--- src/rtl/arisco_pkg.sv ---
// Shared types and constants for the multi-cycle fetch sequencer and its next-PC logic.
package arisco_pkg;

  typedef enum logic [2:0] {
    ST_IDLE  = 3'd0,
    ST_FETCH = 3'd1,
    ST_EXEC  = 3'd2,
    ST_HALT  = 3'd3,
    ST_FAULT = 3'd4
  } seq_state_t;

  localparam logic [6:0] OPCODE_JAL    = 7'b1101111;
  localparam logic [6:0] OPCODE_JALR   = 7'b1100111;
  localparam logic [6:0] OPCODE_BRANCH = 7'b1100011;
  localparam logic [6:0] OPCODE_SYSTEM = 7'b1110011;

  localparam logic [1:0] FAULT_NONE        = 2'b00;
  localparam logic [1:0] FAULT_TIMEOUT     = 2'b01;
  localparam logic [1:0] FAULT_MISALIGN    = 2'b10;
  localparam logic [1:0] FAULT_UNSUPPORTED = 2'b11;

  localparam logic [31:0] INSTR_NOP = 32'h0000_0013;

endpackage

--- src/rtl/next_pc_unit.sv ---
// Combinational next-PC decode: JAL target, sequential pc+4 and control-flow classification.
module next_pc_unit
  import arisco_pkg::*;
(
  input  logic [31:0] pc_i,
  input  logic [31:0] instruction_i,
  output logic [31:0] target_o,
  output logic [31:0] pc_plus4_o,
  output logic        misaligned_o,
  output logic        is_halt_o,
  output logic        is_unsupported_o
);

  logic [6:0]         opcode;
  logic [2:0]         funct3;
  logic signed [31:0] jal_off;
  logic               unused_rd;

  assign opcode    = instruction_i[6:0];
  assign funct3    = instruction_i[14:12];
  assign unused_rd = ^instruction_i[11:7];

  // J-type immediate, sign-extended from bit 20 of the offset.
  assign jal_off = {{11{instruction_i[31]}}, instruction_i[31], instruction_i[19:12],
                    instruction_i[20], instruction_i[30:21], 1'b0};

  assign pc_plus4_o       = pc_i + 32'd4;
  assign target_o         = (opcode == OPCODE_JAL) ? (pc_i + $unsigned(jal_off)) : pc_plus4_o;
  assign misaligned_o     = (target_o[1:0] != 2'b00);
  assign is_halt_o        = (opcode == OPCODE_SYSTEM) && (funct3 == 3'b000);
  assign is_unsupported_o = (opcode == OPCODE_BRANCH) || (opcode == OPCODE_JALR);

endmodule

--- src/rtl/fetch_sequencer.sv ---
// Multi-cycle sequencer: fetches over a req/ready handshake, strobes one execute cycle per instruction.
module fetch_sequencer
  import arisco_pkg::*;
#(
  parameter logic [31:0] RESET_PC      = 32'h0000_0000,
  parameter int          FETCH_TIMEOUT = 16
) (
  input  logic        clk,
  input  logic        rst_n,
  input  logic        run,
  output logic        imem_req,
  output logic [31:0] imem_addr,
  input  logic        imem_ready,
  input  logic [31:0] imem_rdata,
  output logic [31:0] instruction,
  output logic [31:0] pc,
  output logic [31:0] pc_next,
  output logic        exec_valid,
  output logic        halted,
  output logic        fault,
  output logic [1:0]  fault_cause
);

  localparam int TO_W = $clog2(FETCH_TIMEOUT + 1);

  seq_state_t        state_q, state_d;
  logic [31:0]       pc_q, pc_d;
  logic [31:0]       instr_q, instr_d;
  logic [TO_W-1:0]   cnt_q, cnt_d;
  logic [1:0]        cause_q, cause_d;

  logic [31:0]       target;
  logic [31:0]       pc_plus4;
  logic              misaligned;
  logic              is_halt;
  logic              is_unsupported;

  next_pc_unit u_next_pc (
    .pc_i             (pc_q),
    .instruction_i    (instr_q),
    .target_o         (target),
    .pc_plus4_o       (pc_plus4),
    .misaligned_o     (misaligned),
    .is_halt_o        (is_halt),
    .is_unsupported_o (is_unsupported)
  );

  always_comb begin
    state_d = state_q;
    pc_d    = pc_q;
    instr_d = instr_q;
    cnt_d   = cnt_q;
    cause_d = cause_q;
    case (state_q)
      ST_IDLE: begin
        if (run) state_d = ST_FETCH;
      end
      ST_FETCH: begin
        // Ready on the expiring cycle takes priority over the timeout.
        if (imem_ready) begin
          instr_d = imem_rdata;
          cnt_d   = '0;
          state_d = ST_EXEC;
        end else if (cnt_q == TO_W'(FETCH_TIMEOUT - 1)) begin
          cnt_d   = cnt_q + 1'b1;
          cause_d = FAULT_TIMEOUT;
          state_d = ST_FAULT;
        end else begin
          cnt_d = cnt_q + 1'b1;
        end
      end
      ST_EXEC: begin
        if (is_halt) begin
          state_d = ST_HALT;
        end else if (is_unsupported) begin
          cause_d = FAULT_UNSUPPORTED;
          state_d = ST_FAULT;
        end else if (misaligned) begin
          cause_d = FAULT_MISALIGN;
          state_d = ST_FAULT;
        end else begin
          pc_d    = target;
          state_d = run ? ST_FETCH : ST_IDLE;
        end
      end
      default: ;
    endcase
  end

  always_ff @(posedge clk or negedge rst_n) begin
    if (!rst_n) begin
      state_q <= ST_IDLE;
      pc_q    <= RESET_PC;
      instr_q <= INSTR_NOP;
      cnt_q   <= '0;
      cause_q <= FAULT_NONE;
    end else begin
      state_q <= state_d;
      pc_q    <= pc_d;
      instr_q <= instr_d;
      cnt_q   <= cnt_d;
      cause_q <= cause_d;
    end
  end

  // Request is decoded straight from state so an async reset drops it immediately.
  assign imem_req    = (state_q == ST_FETCH);
  assign imem_addr   = imem_req ? pc_q : 32'h0;
  assign instruction = instr_q;
  assign pc          = pc_q;
  assign pc_next     = pc_plus4;
  assign exec_valid  = (state_q == ST_EXEC);
  assign halted      = (state_q == ST_HALT);
  assign fault       = (state_q == ST_FAULT);
  assign fault_cause = cause_q;

endmodule

--- config.mk ---
export PLATFORM = asap7
export DESIGN_NAME = fetch_sequencer
export DESIGN_NICKNAME = d
export VERILOG_FILES = /design/src/rtl/arisco_pkg.sv /design/src/rtl/next_pc_unit.sv /design/src/rtl/fetch_sequencer.sv
export SDC_FILE = /design/constraint.sdc
export NUM_CORES = 1
export LEC_CHECK = 0
export ABC_AREA = 1
export BUFFER_PORTS_ARGS = -buffer_cell BUFx3_ASAP7_75t_R
export CORE_ASPECT_RATIO = 1.1
export CORE_MARGIN = 1
export CORE_UTILIZATION = 57
export CORNER = TC
export DETAILED_ROUTE_END_ITERATION = 16
export PLACE_DENSITY = 0.85
export SLEW_MARGIN = 0
export SYNTH_ARGS = -nofsm -noshare
export SYNTH_HDL_FRONTEND = slang
export SYNTH_SLANG_ARGS = --single-unit
--- constraint.sdc ---
# times in ps, capacitances in fF
create_clock -name clk -period 484 [get_ports clk]
set_input_delay 24.2 -clock clk [delete_from_list [all_inputs] [get_ports clk]]
set_output_delay 24.2 -clock clk [all_outputs]
set_load 3 [all_outputs]
# After elaboration in Yosys (flattened, before gate mapping)
# Cells that the tools add are included.
[word_totals]
register_bits = 74
out_inout_bits = 134
word_cells = 54
input_bits = 36
[op_classes]
muxes = 17
n_bitwise = 3
n_eq_ne = 15
n_reduce_logical = 11
add_sub_neg = 3
[ops]
columns = ["operator", "count"]
rows = [
  ["$mux W32", 2],
  ["$add A32 B3 Y32 const B", 1],
  ["$add A32 B32 Y32", 1],
  ["$eq A7 B7 Y1 const B", 4],
  ["$mux W3", 6],
  ["$mux W2", 5],
  ["$pmux W3 S3", 1],
  ["$eq A3 B2 Y1 const B", 2],
  ["$logic_not A3 Y1", 2],
  ["$ne A2 B2 Y1 const B", 3],
  ["$ne A3 B1 Y1 const B", 2],
  ["$add A5 B1 Y5 const B", 1],
  ["$eq A5 B4 Y1 const B", 1],
  ["$mux W5", 1],
  ["$reduce_and A5 Y1", 1],
  ["$pmux W2 S2", 1],
  ["$reduce_and A4 Y1", 1],
  ["$reduce_bool A2 Y1", 2],
  ["$eq A3 B1 Y1 const B", 1],
  ["$eq A3 B3 Y1 const B", 1],
  ["$not A1 Y1", 3],
  ["$reduce_and A3 Y1", 1],
  ["$reduce_bool A3 Y1", 1],
  ["$ne A2 B1 Y1 const B", 1],
  ["4 further kinds", 4],
]

# Depth between registers and ports, before layout
# Gate-level depths: netlist of run 1.
[logic_depth]
depth_word = 7
mapped_depth = 13
mapped_depth_nobuf = 12

# Cells and area by module
# Synthesis of run 1 repeated with hierarchy kept, for this count alone.
[hier_totals]
hier_cells = 1020
area_unflattened_um2 = 119.469
[modules_own_cells]
columns = ["module", "n_inst", "cells_per_inst", "seq_area_each_um2", "area_per_inst_um2"]
rows = [
  ["next_pc_unit", 1, 626, 0.000, 62.986],
  ["fetch_sequencer", 1, 394, 28.052, 56.483],
]

# Worst setup path before layout of run 1
# OpenSTA, ideal clock, no wires.
[synth_path]
kind = "register -> register"
start = "register pc_q[2], in the netlist pc[2]"
end = "register pc_q[17], in the netlist pc[17]"
required_time_ps = 460.0
stages_incl_launch_ff = 12
t_arrival_ps = 370.6
period_less_slack_ps = 394.7
path_slack_ps = 89.3
cell_sequence = "DFFASRHQNx1 > INVx1 > FAx1 > INVx1 > NAND3x1 > AOI21x1 > NAND2x1 > NAND2x1 > AO21x1 > XOR2x2 > NOR2x1 > OAI21x1"
[synth_via]
elab_chain_cells = 2
elab_cells_between_ends = 3
cone_classes = "add/sub: 2; mux: 1"
[synth_lines]
columns = ["element", "line_no", "source"]
rows = [
  ["start: declaration", "fetch_sequencer.sv:27", "logic [31:0] pc_q, pc_d;"],
  ["start signal: assignment", "fetch_sequencer.sv:99", "pc_q <= pc_d;"],
  ["$add A32 B3 Y32 / $add A32 B32 Y32 (equally long branches)", "next_pc_unit.sv:27, next_pc_unit.sv:28", ""],
  ["$mux W32 *", "next_pc_unit.sv:28", "assign target_o = (opcode == OPCODE_JAL) ? (pc_i + $unsigned(jal_off)) : pc_plus4_o;"],
]
# Every way passes the cells marked *; elsewhere a longest branch is shown, timed or not.
# A chain may end at the register's enable or synchronous reset.

# Worst setup path after layout of run 1
[layout_path]
start = "register pc_q[5], in the netlist pc[5]"
end = "output pc_next[31]"
[layout_via]
elab_chain_cells = 1
[layout_lines]
columns = ["element", "line_no", "source"]
rows = [
  ["$add A32 B3 Y32", "next_pc_unit.sv:27", "assign pc_plus4_o = pc_i + 32'd4;"],
  ["end: declaration", "fetch_sequencer.sv:17", "output logic [31:0] pc_next,"],
]
# Every way passes these cells.

==> results of run 1 <==
==> layout make-up <==
cell class                      instances  area (sq um)
Clock buffer                            9        0.9185
Clock inverter                          7        0.8602
Fill cell                             979         53.28
Inverter                              134         6.065
Multi-Input combinational cell        642         68.82
Sequential cell                        73         27.67
Tap cell                              104         3.033
Tie cell                               76         3.324
Timing Repair Buffer                  211         17.99
==> final timing paths <==
kind                            startpoint  slack [ps]         endpoint
min in group asynchronous            rst_n           6           pc[31]
min                         imem_rdata[25]           3  instruction[25]
max reg2reg                instruction[31]          85           pc[27]
max in group asynchronous            rst_n         355   instruction[4]
min reg2reg                       cnt_q[1]          66         cnt_q[1]
max                                  pc[5]          44      pc_next[31]
==> worst max-delay path: cells and delay by family (launching register included) <==
family          cells  cell delay, ps
compound gates      1              39
simple gates        6             181
buf+inv             1              23
flops               1              96
==> per-layer routing <==
layer	vias up	track usage (%)	wire [um]
M1	3285	-	-
M2	4507	25.07	833
M3	593	26.42	1246
M4	100	4.264	301
M5	0	3.490	89
M6	0	0	0
M7	-	0	0
==> layout by cell type (no fill, tap or decap), drive strengths merged <==
master,instances
NOR2,84
NOR3,5
AO21,70
TIEHI,73
TIELO,3
DFFASRHQN,73
OA22,1
INV,140
OR5,1
AND3,44
CKINVDC,1
OA21,17
OR2,1
XOR2,50
AND2,80
OAI21,77
FA,1
AO221,1
AOI21,76
AND4,4
OAI22,9
AO22,1
BUF,220
AOI211,1
NAND2,83
OR3,6
MAJ,3
NAND3,15
XNOR2,10
OR4,2
==> what timing repair did <==
action | in CTS | in global routing
setup buffers | 0 | 0
hold buffers | 33 | 7
resized for setup | 0 | 0
hold endpoints to repair | 33 | 9
==> sequential cells by signal, indices dropped and copies added, names as in the netlist <==
signal and flops:
fault_cause 2, cnt_q 5, pc 31, state_q 3, instruction 32
==> kinds of logic after synthesis <==
logic type               count (synthesis)
flip-flops                              73
XOR/XNOR                                60
adder cells (fa/ha/maj)                  4
buffers and inverters                  177
other                                    2
AO/OA/AOI/OAI                          253
AND/OR/NAND/NOR                        325
==> report_power, final <==
| group | total (mW) | internal (mW) | leakage (nW) | switching, mW |
|---|---|---|---|---|
| clock | 0.117 | 0.0415 | 1.86 | 0.0756 |
| combinational | 0.0220 | 0.00946 | 116 | 0.0124 |
| sequential | 0.0971 | 0.0971 | 10.4 | 0 |
| total | 0.236 | 0.148 | 129 | 0.0880 |
==> out/metrics.yaml, run 1 <==
first_pass_iters: 4
fin_crit_sh_pct: 90.87
ios: 170
status: "complete, no violations"
overflow: 0
slew_headroom_pct: 17.74
core_sq_um: 182.0
slowest_delay_ps: 96
cts_buffers: 9
grt_max_degree: 74
synthTopCellsByCount: "INVx1, AND2x2, NAND2x1, NOR2x1, OAI21x1"
final_nets: 1184
cp.required_ps: 460
whs_ps: 2.736
vias: 8485
syn2layout_area_growth_pct: 20.94
drt_iter0_markers: 185
synth_compound_area_share_pct: 25.98
setup_viol: 0
cp-end-kind: "primary output"
power.leakage_nw: 128.6
total_power_mw: 0.2362
synthAdderAreaFrac_pct: 0.5618
skew_ps: 5.189
gp_congestion: 0.5979
hold_path_depth: 4
yosysTopAreaCell: "DFFASRHQNx1"
min_period_ps: 439.8
critPathSlowestCell: "DFFASRHQNx1"
cap_violations: 0
max_freq_mhz: 2274
synth_cell_type_count: 41
netlist.area_leader.share_pct: 26.01
hold_class: "in2reg"
post-route-util_pct: 70.72
synthCells: 894
crit_path_start_kind: "register"
die_y_um: 16.33
final_area_sq_um: 128.7
clkLatencyLatePin_ps: 67
initial_core_util_pct: 58.48
synth_comb_area_leader: "simple AND/OR/NAND/NOR gates"
clk_pin_slew_ps: 27
grt_first_pass_wirelength_um: 3852
die_w_um: 15.03
slew_violations: 0
grt_pass1_vias: 7992
r2r_cells: 11
arrival_ps: 416
rows: 52
fin_cells: 1256
crit_chain: "NOR2x2 > NAND3x2 > NOR3x2 > NAND3x2 > NOR2x2 > AO21x2 > NAND2x2 > BUFx3"
track_usage_pct: 12.19
hold_viol: 0
synthesis.area_sq_um: 106.4
ant_nets: 0
setup_tns_ps: 0
synth_simple_gate_area_share_pct: 29.08
ys_seq_area_share_pct: 26.01
clockRootBuffer: "BUFx4"
async_flop_share_pct: 100.0
ir_worst_vdd_uv: 991.0
synth_most_common_cell: "INVx1"
route.detailed.drc: 0
dpl_cell_area_sq_um: 124.0
p_per_area_nw_per_um2: 1835
synth.avg_cell_area_sq_um: 0.1190
cts_tree: "built"
drive_above_1_share_pct: 36.02
h-tree-depth: 3
post_drt_wl_per_cell_um: 1.967
worstSetupPathType: "reg2out"
setup_slack_ps: 44.20
post-dp-hpwl_um: 1885
place_ws_ps: 85.69
die_area_sq_um: 245.4
placedCellCount: 1200
cts_max_path_buffers: 2
cp_max_fo: 10
rsz0062_at_grt: "false"
num_antenna_cells: 0
io_buffers: 166
yosysWarnings: 1
synth_area_leaders: "DFFASRHQNx1, OAI21x1, AOI21x1, XOR2x2, AND2x2"
synth_xor_area_share_pct: 9.057
worst_pin_slew_ps: 263.2
synth_ff_type: "DFFASRHQNx1"
vias_per_cell: 6.756
drt_wl_total_um: 2470
cts_num_sinks: 73
ys_ff_latch: 73
No activity file was read; power rests on OpenSTA's default activity.
==> run 2, diff against run 1 <==
--- a/config.mk
+++ b/config.mk
@@ -13,6 +13,7 @@
 export CORNER = TC
 export DETAILED_ROUTE_END_ITERATION = 16
 export PLACE_DENSITY = 0.85
+export RECOVER_POWER = 100
 export SLEW_MARGIN = 0
 export SYNTH_ARGS = -nofsm -noshare
 export SYNTH_HDL_FRONTEND = slang
==> out/metrics.yaml, run 2 (same netlist as run 1, synthesis figures left out) <==
gp_congestion: 0.5979  # unchanged
cts_max_path_buffers: 2  # unchanged
track_usage_pct: 12.19  # unchanged
r2r_end: "pc[8]"
setup_tns_ps: 0  # unchanged
grt_first_pass_wirelength_um: 3852  # unchanged
vias_per_cell: 6.802  # +0.68%
r2r_start: "instruction[0]"
status: "complete, but fails checks"
grt_pass1_vias: 7992  # unchanged
hold_class: "in2reg"
clockRootBuffer: "BUFx4"
rsz0062_at_grt: "false"
drt_iter0_markers: 219  # +18%
syn2layout_area_growth_pct: 18.72
post_drt_wl_per_cell_um: 1.968  # about the same
critPathSlowestCell: "DFFASRHQNx1"
num_antenna_cells: 0  # unchanged
worst_path_most_repeated_cell: "NOR2x2"
crit_cells: 8  # unchanged
slowest_delay_ps: 96  # about the same
rows: 52  # unchanged
die_y_um: 16.33  # unchanged
clk_pin_slew_ps: 26  # about the same
crit_chain: "NOR2x2 > NAND3x1 > NOR3x2 > NAND3x2 > NOR2x2 > AO21x2 > NAND2x2 > BUFx2"
mostFrequentLayoutCells: "BUFx2, INVx1, NAND2x1"
setup_viol: 0  # unchanged
slew_violations: 74  # +74
grt-busiest-layer: "M3"
ir_worst_vdd_uv: 995.3  # +0.44%
use_m3_pct: 26.42  # unchanged
cap_violations: 0  # unchanged
cts_num_sinks: 73  # unchanged
hold_viol: 0  # unchanged
final_nets: 1184  # unchanged
r2r_slack_ps: 42  # -42 ps
fin_cells: 1256  # unchanged
h-tree-depth: 3  # unchanged
drive_above_1_share_pct: 34.81  # -1.2 points
cp-endpoint: "pc_next[31]"
clkLatencyLatePin_ps: 67  # about the same
route.detailed.drc: 0  # unchanged
drt_wl_total_um: 2472  # about the same
die_area_sq_um: 245.4  # unchanged
arrival_ps: 424  # +8 ps
ios: 170  # unchanged
min_period_ps: 448.2  # +8.427 ps
crit_family: "simple AND/OR/NAND/NOR gates"
worstSetupPathType: "reg2out"
die_w_um: 15.03  # unchanged
crit_start: "pc[5]"
grtUsagem2_pct: 25.07  # unchanged
initial_core_util_pct: 58.48  # unchanged
m4_usage_pct: 4.264  # unchanged
post-dp-hpwl_um: 1885  # unchanged
placedCellCount: 1200  # unchanged
cp.required_ps: 460  # about the same
power.leakage_nw: 119.0  # -7.4%
violations: "max-slew violations"
layout_commonest_cell: "BUFx2"
hold_path_depth: 4  # unchanged
slew_headroom_pct: -15.46  # -33 points
overflow: 0  # unchanged
vias: 8543  # +0.68%
core_sq_um: 182.0  # unchanged
cp_num_buf_inv: 1  # unchanged
cts_buffers: 9  # unchanged
r2r_cells: 9  # -2
p_per_area_nw_per_um2: 1866  # +1.7%
cp_max_fo: 10  # unchanged
fin_crit_sh_pct: 92.61  # +1.7 points
grt_max_degree: 74  # unchanged
io_buffers: 166  # unchanged
worst_pin_slew_ps: 369.5  # +106.2 ps
ant_nets: 0  # unchanged
cp-end-kind: "primary output"
largest_register_ffs: 32  # unchanged
first_pass_iters: 4  # unchanged
crit_path_start_kind: "register"
max_freq_mhz: 2231  # -1.9%
skew_ps: 5.135  # -0.05402 ps
cts_tree: "built"
-- run 2: cell types whose count changed in the layout (fill, tap and decap cells not counted), moves of 2 or more --
cell,delta
NAND2x1,+2
NAND2x2,-2
INVx1,+11
BUFx2,+124
BUFx3,-122
BUFx6f,-2
INVx2,-9
INVx3,-2
-- run 2: how the worst min path moves through the flow --
stage / startpoint / endpoint / slack (ps)
final: imem_rdata[25] / instruction[25] / 4
after global routing: imem_rdata[6] / instruction[6] / 0.2
after CTS: imem_rdata[11] / instruction[11] / 0.5
after detailed placement: imem_rdata[25] / instruction[25] / 60
after global placement: imem_rdata[8] / instruction[8] / 60
after floorplan: rst_n / instruction[0] / -2
-- run 2: worst reg2reg max path, stage by stage, from the launching register on --
cell	delay (ps)
DFFASRHQNx1	72
OR4x1	45
NOR2x1	23
NAND2x1	14
XOR2x2	42
NAND3x1	15
INVx1	74
BUFx2	85
OAI21x1	35
OAI22x1	15
-- run 2: timing repair --
| item | CTS | global route |
|---|---|---|
| endpoints found under the hold margin | 33 | 9 |
| hold buffers | 33 | 7 |
| setup buffers | 0 | 0 |
| gates resized for setup | 0 | 0 |
-- run 2: area by class of cell --
cell class	count	area, sq um
clock inverter	7	0.8602
tap	104	3.033
multi-input combinational	642	68.57
fill	1059	55.64
tie	76	3.324
timing repair buffer	211	16.07
clock buffer	9	0.9185
inverter	134	5.876
sequential	73	27.67
-- run 2: through the flow --
stage          hold slack, ps  instance area [sq um]  power [mW]  util, %  setup slack, ps
2_1_floorplan          -2.468                  109.6      0.1067        -            89.35
3_3_place_gp            59.66                  124.0      0.1164    68.14            94.46
3_5_place_dp            60.06                  124.0      0.1165    68.14            85.69
4_1_cts                0.5291                  128.2      0.2356    70.44            44.30
5_1_grt                0.1980                  126.3      0.2439    69.42            14.44
6_report                3.714                  126.3      0.2357    69.42            35.77
-- run 2: power breakdown --
part	switching [mW]	internal [mW]
Combinational	0.0124	0.00940
Sequential	0	0.0971
Clock	0.0752	0.0415
Total	0.0876	0.148
-- run 2: layer usage --
| layer | routed length, um | share of wire (%) |
|---|---|---|
| M2 | 850 | 34 |
| M4 | 284 | 11 |
| M7 | 0 | 0 |
| M6 | 0 | 0 |
| M3 | 1254 | 51 |
| M5 | 81 | 3.3 |
==> run 3, diff against run 2 <==
--- a/config.mk
+++ b/config.mk
@@ -7,12 +7,14 @@
 export LEC_CHECK = 0
 export ABC_AREA = 1
 export BUFFER_PORTS_ARGS = -buffer_cell BUFx3_ASAP7_75t_R
+export CELL_PAD_IN_SITES_DETAIL_PLACEMENT = 1
+export CELL_PAD_IN_SITES_GLOBAL_PLACEMENT = 2
 export CORE_ASPECT_RATIO = 1.1
 export CORE_MARGIN = 1
-export CORE_UTILIZATION = 57
+export CORE_UTILIZATION = 36
 export CORNER = TC
 export DETAILED_ROUTE_END_ITERATION = 16
-export PLACE_DENSITY = 0.85
+export PLACE_DENSITY = 0.86
 export RECOVER_POWER = 100
 export SLEW_MARGIN = 0
 export SYNTH_ARGS = -nofsm -noshare
==> out/metrics.yaml, run 3 (same netlist as run 1, synthesis figures left out) <==
status: "complete, but fails checks"
violations: "max-slew violations"
setup_tns_ps: 0  # unchanged
rows: 66  # +27%
r2r_slack_ps: 98  # +56 ps
cp-endpoint: "pc_next[31]"
ant_nets: 0  # unchanged
clockRootBuffer: "BUFx4"
cp.required_ps: 460  # about the same
syn2layout_area_growth_pct: 19.57
crit_start: "pc[6]"
overflow: 0  # unchanged
hold_viol: 0  # unchanged
cp_max_fo: 10  # unchanged
whs_ps: 5.268  # +1.554 ps
drive_above_1_share_pct: 35.04  # +0.23 points
worstSetupPathType: "reg2out"
min_period_ps: 439.2  # -9.052 ps
die_area_sq_um: 368.4  # +50%
cts_buffers: 9  # unchanged
h-tree-depth: 3  # unchanged
grt_first_pass_wirelength_um: 4411  # +15%
cap_violations: 0  # unchanged
crit_cells: 8  # unchanged
clk_pin_slew_ps: 24  # -2 ps
crit_path_start_kind: "register"
post-dp-hpwl_um: 2256  # +20%
first_pass_iters: 3  # -1
crit_chain: "INVx1 > NAND3x2 > NOR3x2 > NAND3x2 > NOR2x2 > AO21x2 > NAND2x2 > BUFx2"
vias_per_cell: 6.631  # -2.5%
grt_pass1_vias: 8167  # +2.2%
p_per_area_nw_per_um2: 1848  # -0.98%
worstHoldStart: "imem_rdata[5]"
placedCellCount: 1232  # +2.7%
final_nets: 1184  # unchanged
r2r_end: "pc[9]"
total_power_mw: 0.2351  # -0.28%
fin_crit_sh_pct: 90.74  # -1.9 points
rsz0062_at_grt: "false"
worst_pin_slew_ps: 341.8  # -27.72 ps
arrival_ps: 415  # -9 ps
slew_violations: 35  # -53%
cts_num_sinks: 73  # unchanged
cts_setup_buffers: 0  # unchanged
m2_length_um: 1170  # +38%
initial_core_util_pct: 36.49  # -22 points
worst_path_most_repeated_cell: "NAND3x2"
r2r_start: "instruction[13]"
largest_register_ffs: 32  # unchanged
dr_wl_m4_um: 192  # -32%
drt_iter0_markers: 172  # -21%
max_freq_mhz: 2277  # +2.1%
fin_cells: 1282  # +2.1%
core_sq_um: 291.6  # +60%
power.leakage_nw: 120.0  # +0.84%
clkLatencyLatePin_ps: 65  # about the same
drt_wl_total_um: 2843  # +15%
die_w_um: 18.39  # +22%
cts_resized: 0  # unchanged
slew_headroom_pct: -6.798  # +8.7 points
ios: 170  # unchanged
io_buffers: 166  # unchanged
skew_ps: 4.135  # -0.9998 ps
post-route-util_pct: 43.63  # -26 points
route.detailed.drc: 0  # unchanged
critPathSlowestCell: "DFFASRHQNx1"
grt_max_degree: 63  # -15%
hold_class: "in2reg"
wl_m3_um: 1397  # +11%
num_antenna_cells: 0  # unchanged
vias: 8501  # -0.49%
gp_congestion: 0.5855  # -2.1%
slowest_delay_ps: 79  # -17 ps
cp-end-kind: "primary output"
track_usage_pct: 9.361  # -2.8 points
setup_viol: 0  # unchanged
crit_family: "simple AND/OR/NAND/NOR gates"
n_fill_cell: 2077  # +96%
cts_tree: "built"
mostFrequentLayoutCells: "BUFx2, INVx1, AND2x2, NAND2x1, NOR2x1"
cp_num_buf_inv: 2  # +1
post_drt_wl_per_cell_um: 2.218  # +13%
layout_commonest_cell: "BUFx2"
cts_max_path_buffers: 2  # unchanged
die_y_um: 20.03  # +23%
ir_worst_vdd_uv: 940.5  # -5.5%
r2r_cells: 7  # -2
## run 3: how the worst min path moves through the flow
stage	end	slack (ps)	cells past startpoint
finish	instruction[5]	5	4
global route	instruction[7]	0.02	4
global placement	instruction[8]	60	3
detailed placement	instruction[16]	60	3
CTS	instruction[5]	0.8	4
floorplan	instruction[0]	-2	0
## run 3: final cells by class
cell class / count / area (sq um) / area share [%]
clock buffers: 12 / 1.341 / 1.054
clock inverters: 2 / 0.1750 / 0.1375
inverters: 134 / 5.905 / 4.641
multi-input cells: 642 / 68.76 / 54.05
flip-flops and latches: 73 / 27.67 / 21.75
well taps: 132 / 3.849 / 3.025
tie cells: 76 / 3.324 / 2.613
repair buffers: 211 / 16.20 / 12.73
## run 3: report_power, final
part	internal [mW]	leakage [nW]	switching [mW]	total, mW
registers	0.0973	10.4	0	0.0973
clock network	0.0512	1.82	0.0650	0.116
logic	0.00912	108	0.0124	0.0217
total	0.158	120	0.0774	0.235
## run 3: metal layers
| layer | part of all wire (%) | GRT usage (%) | vias to the layer above |
|---|---|---|---|
| M7 | 0 | 0 | - |
| M6 | 0 | 0 | 0 |
| M5 | 2.9 | 2.318 | 0 |
| M4 | 6.8 | 2.516 | 97 |
| M3 | 49 | 19.20 | 352 |
| M2 | 41 | 21.39 | 4769 |
| M1 | - | - | 3283 |
## run 3: metrics by stage
stage,area [sq um],setup WS (ps)
6_report,127.2,44.82
2_1_floorplan,109.6,89.35
4_1_cts,129.1,45.86
3_5_place_dp,125.1,92.60
5_1_grt,127.2,21.75
3_3_place_gp,125.1,98.68
## run 3: worst min-delay path, cell delays in order
cell and delay, ps:
BUFx2 15, BUFx3 16, AND3x1 15, AO21x1 17
## run 3: repair_timing
action / in CTS / in global routing
hold buffers: 34 / 2
hold endpoints to repair: 48 / 2
setup endpoints to repair: 0 / 0
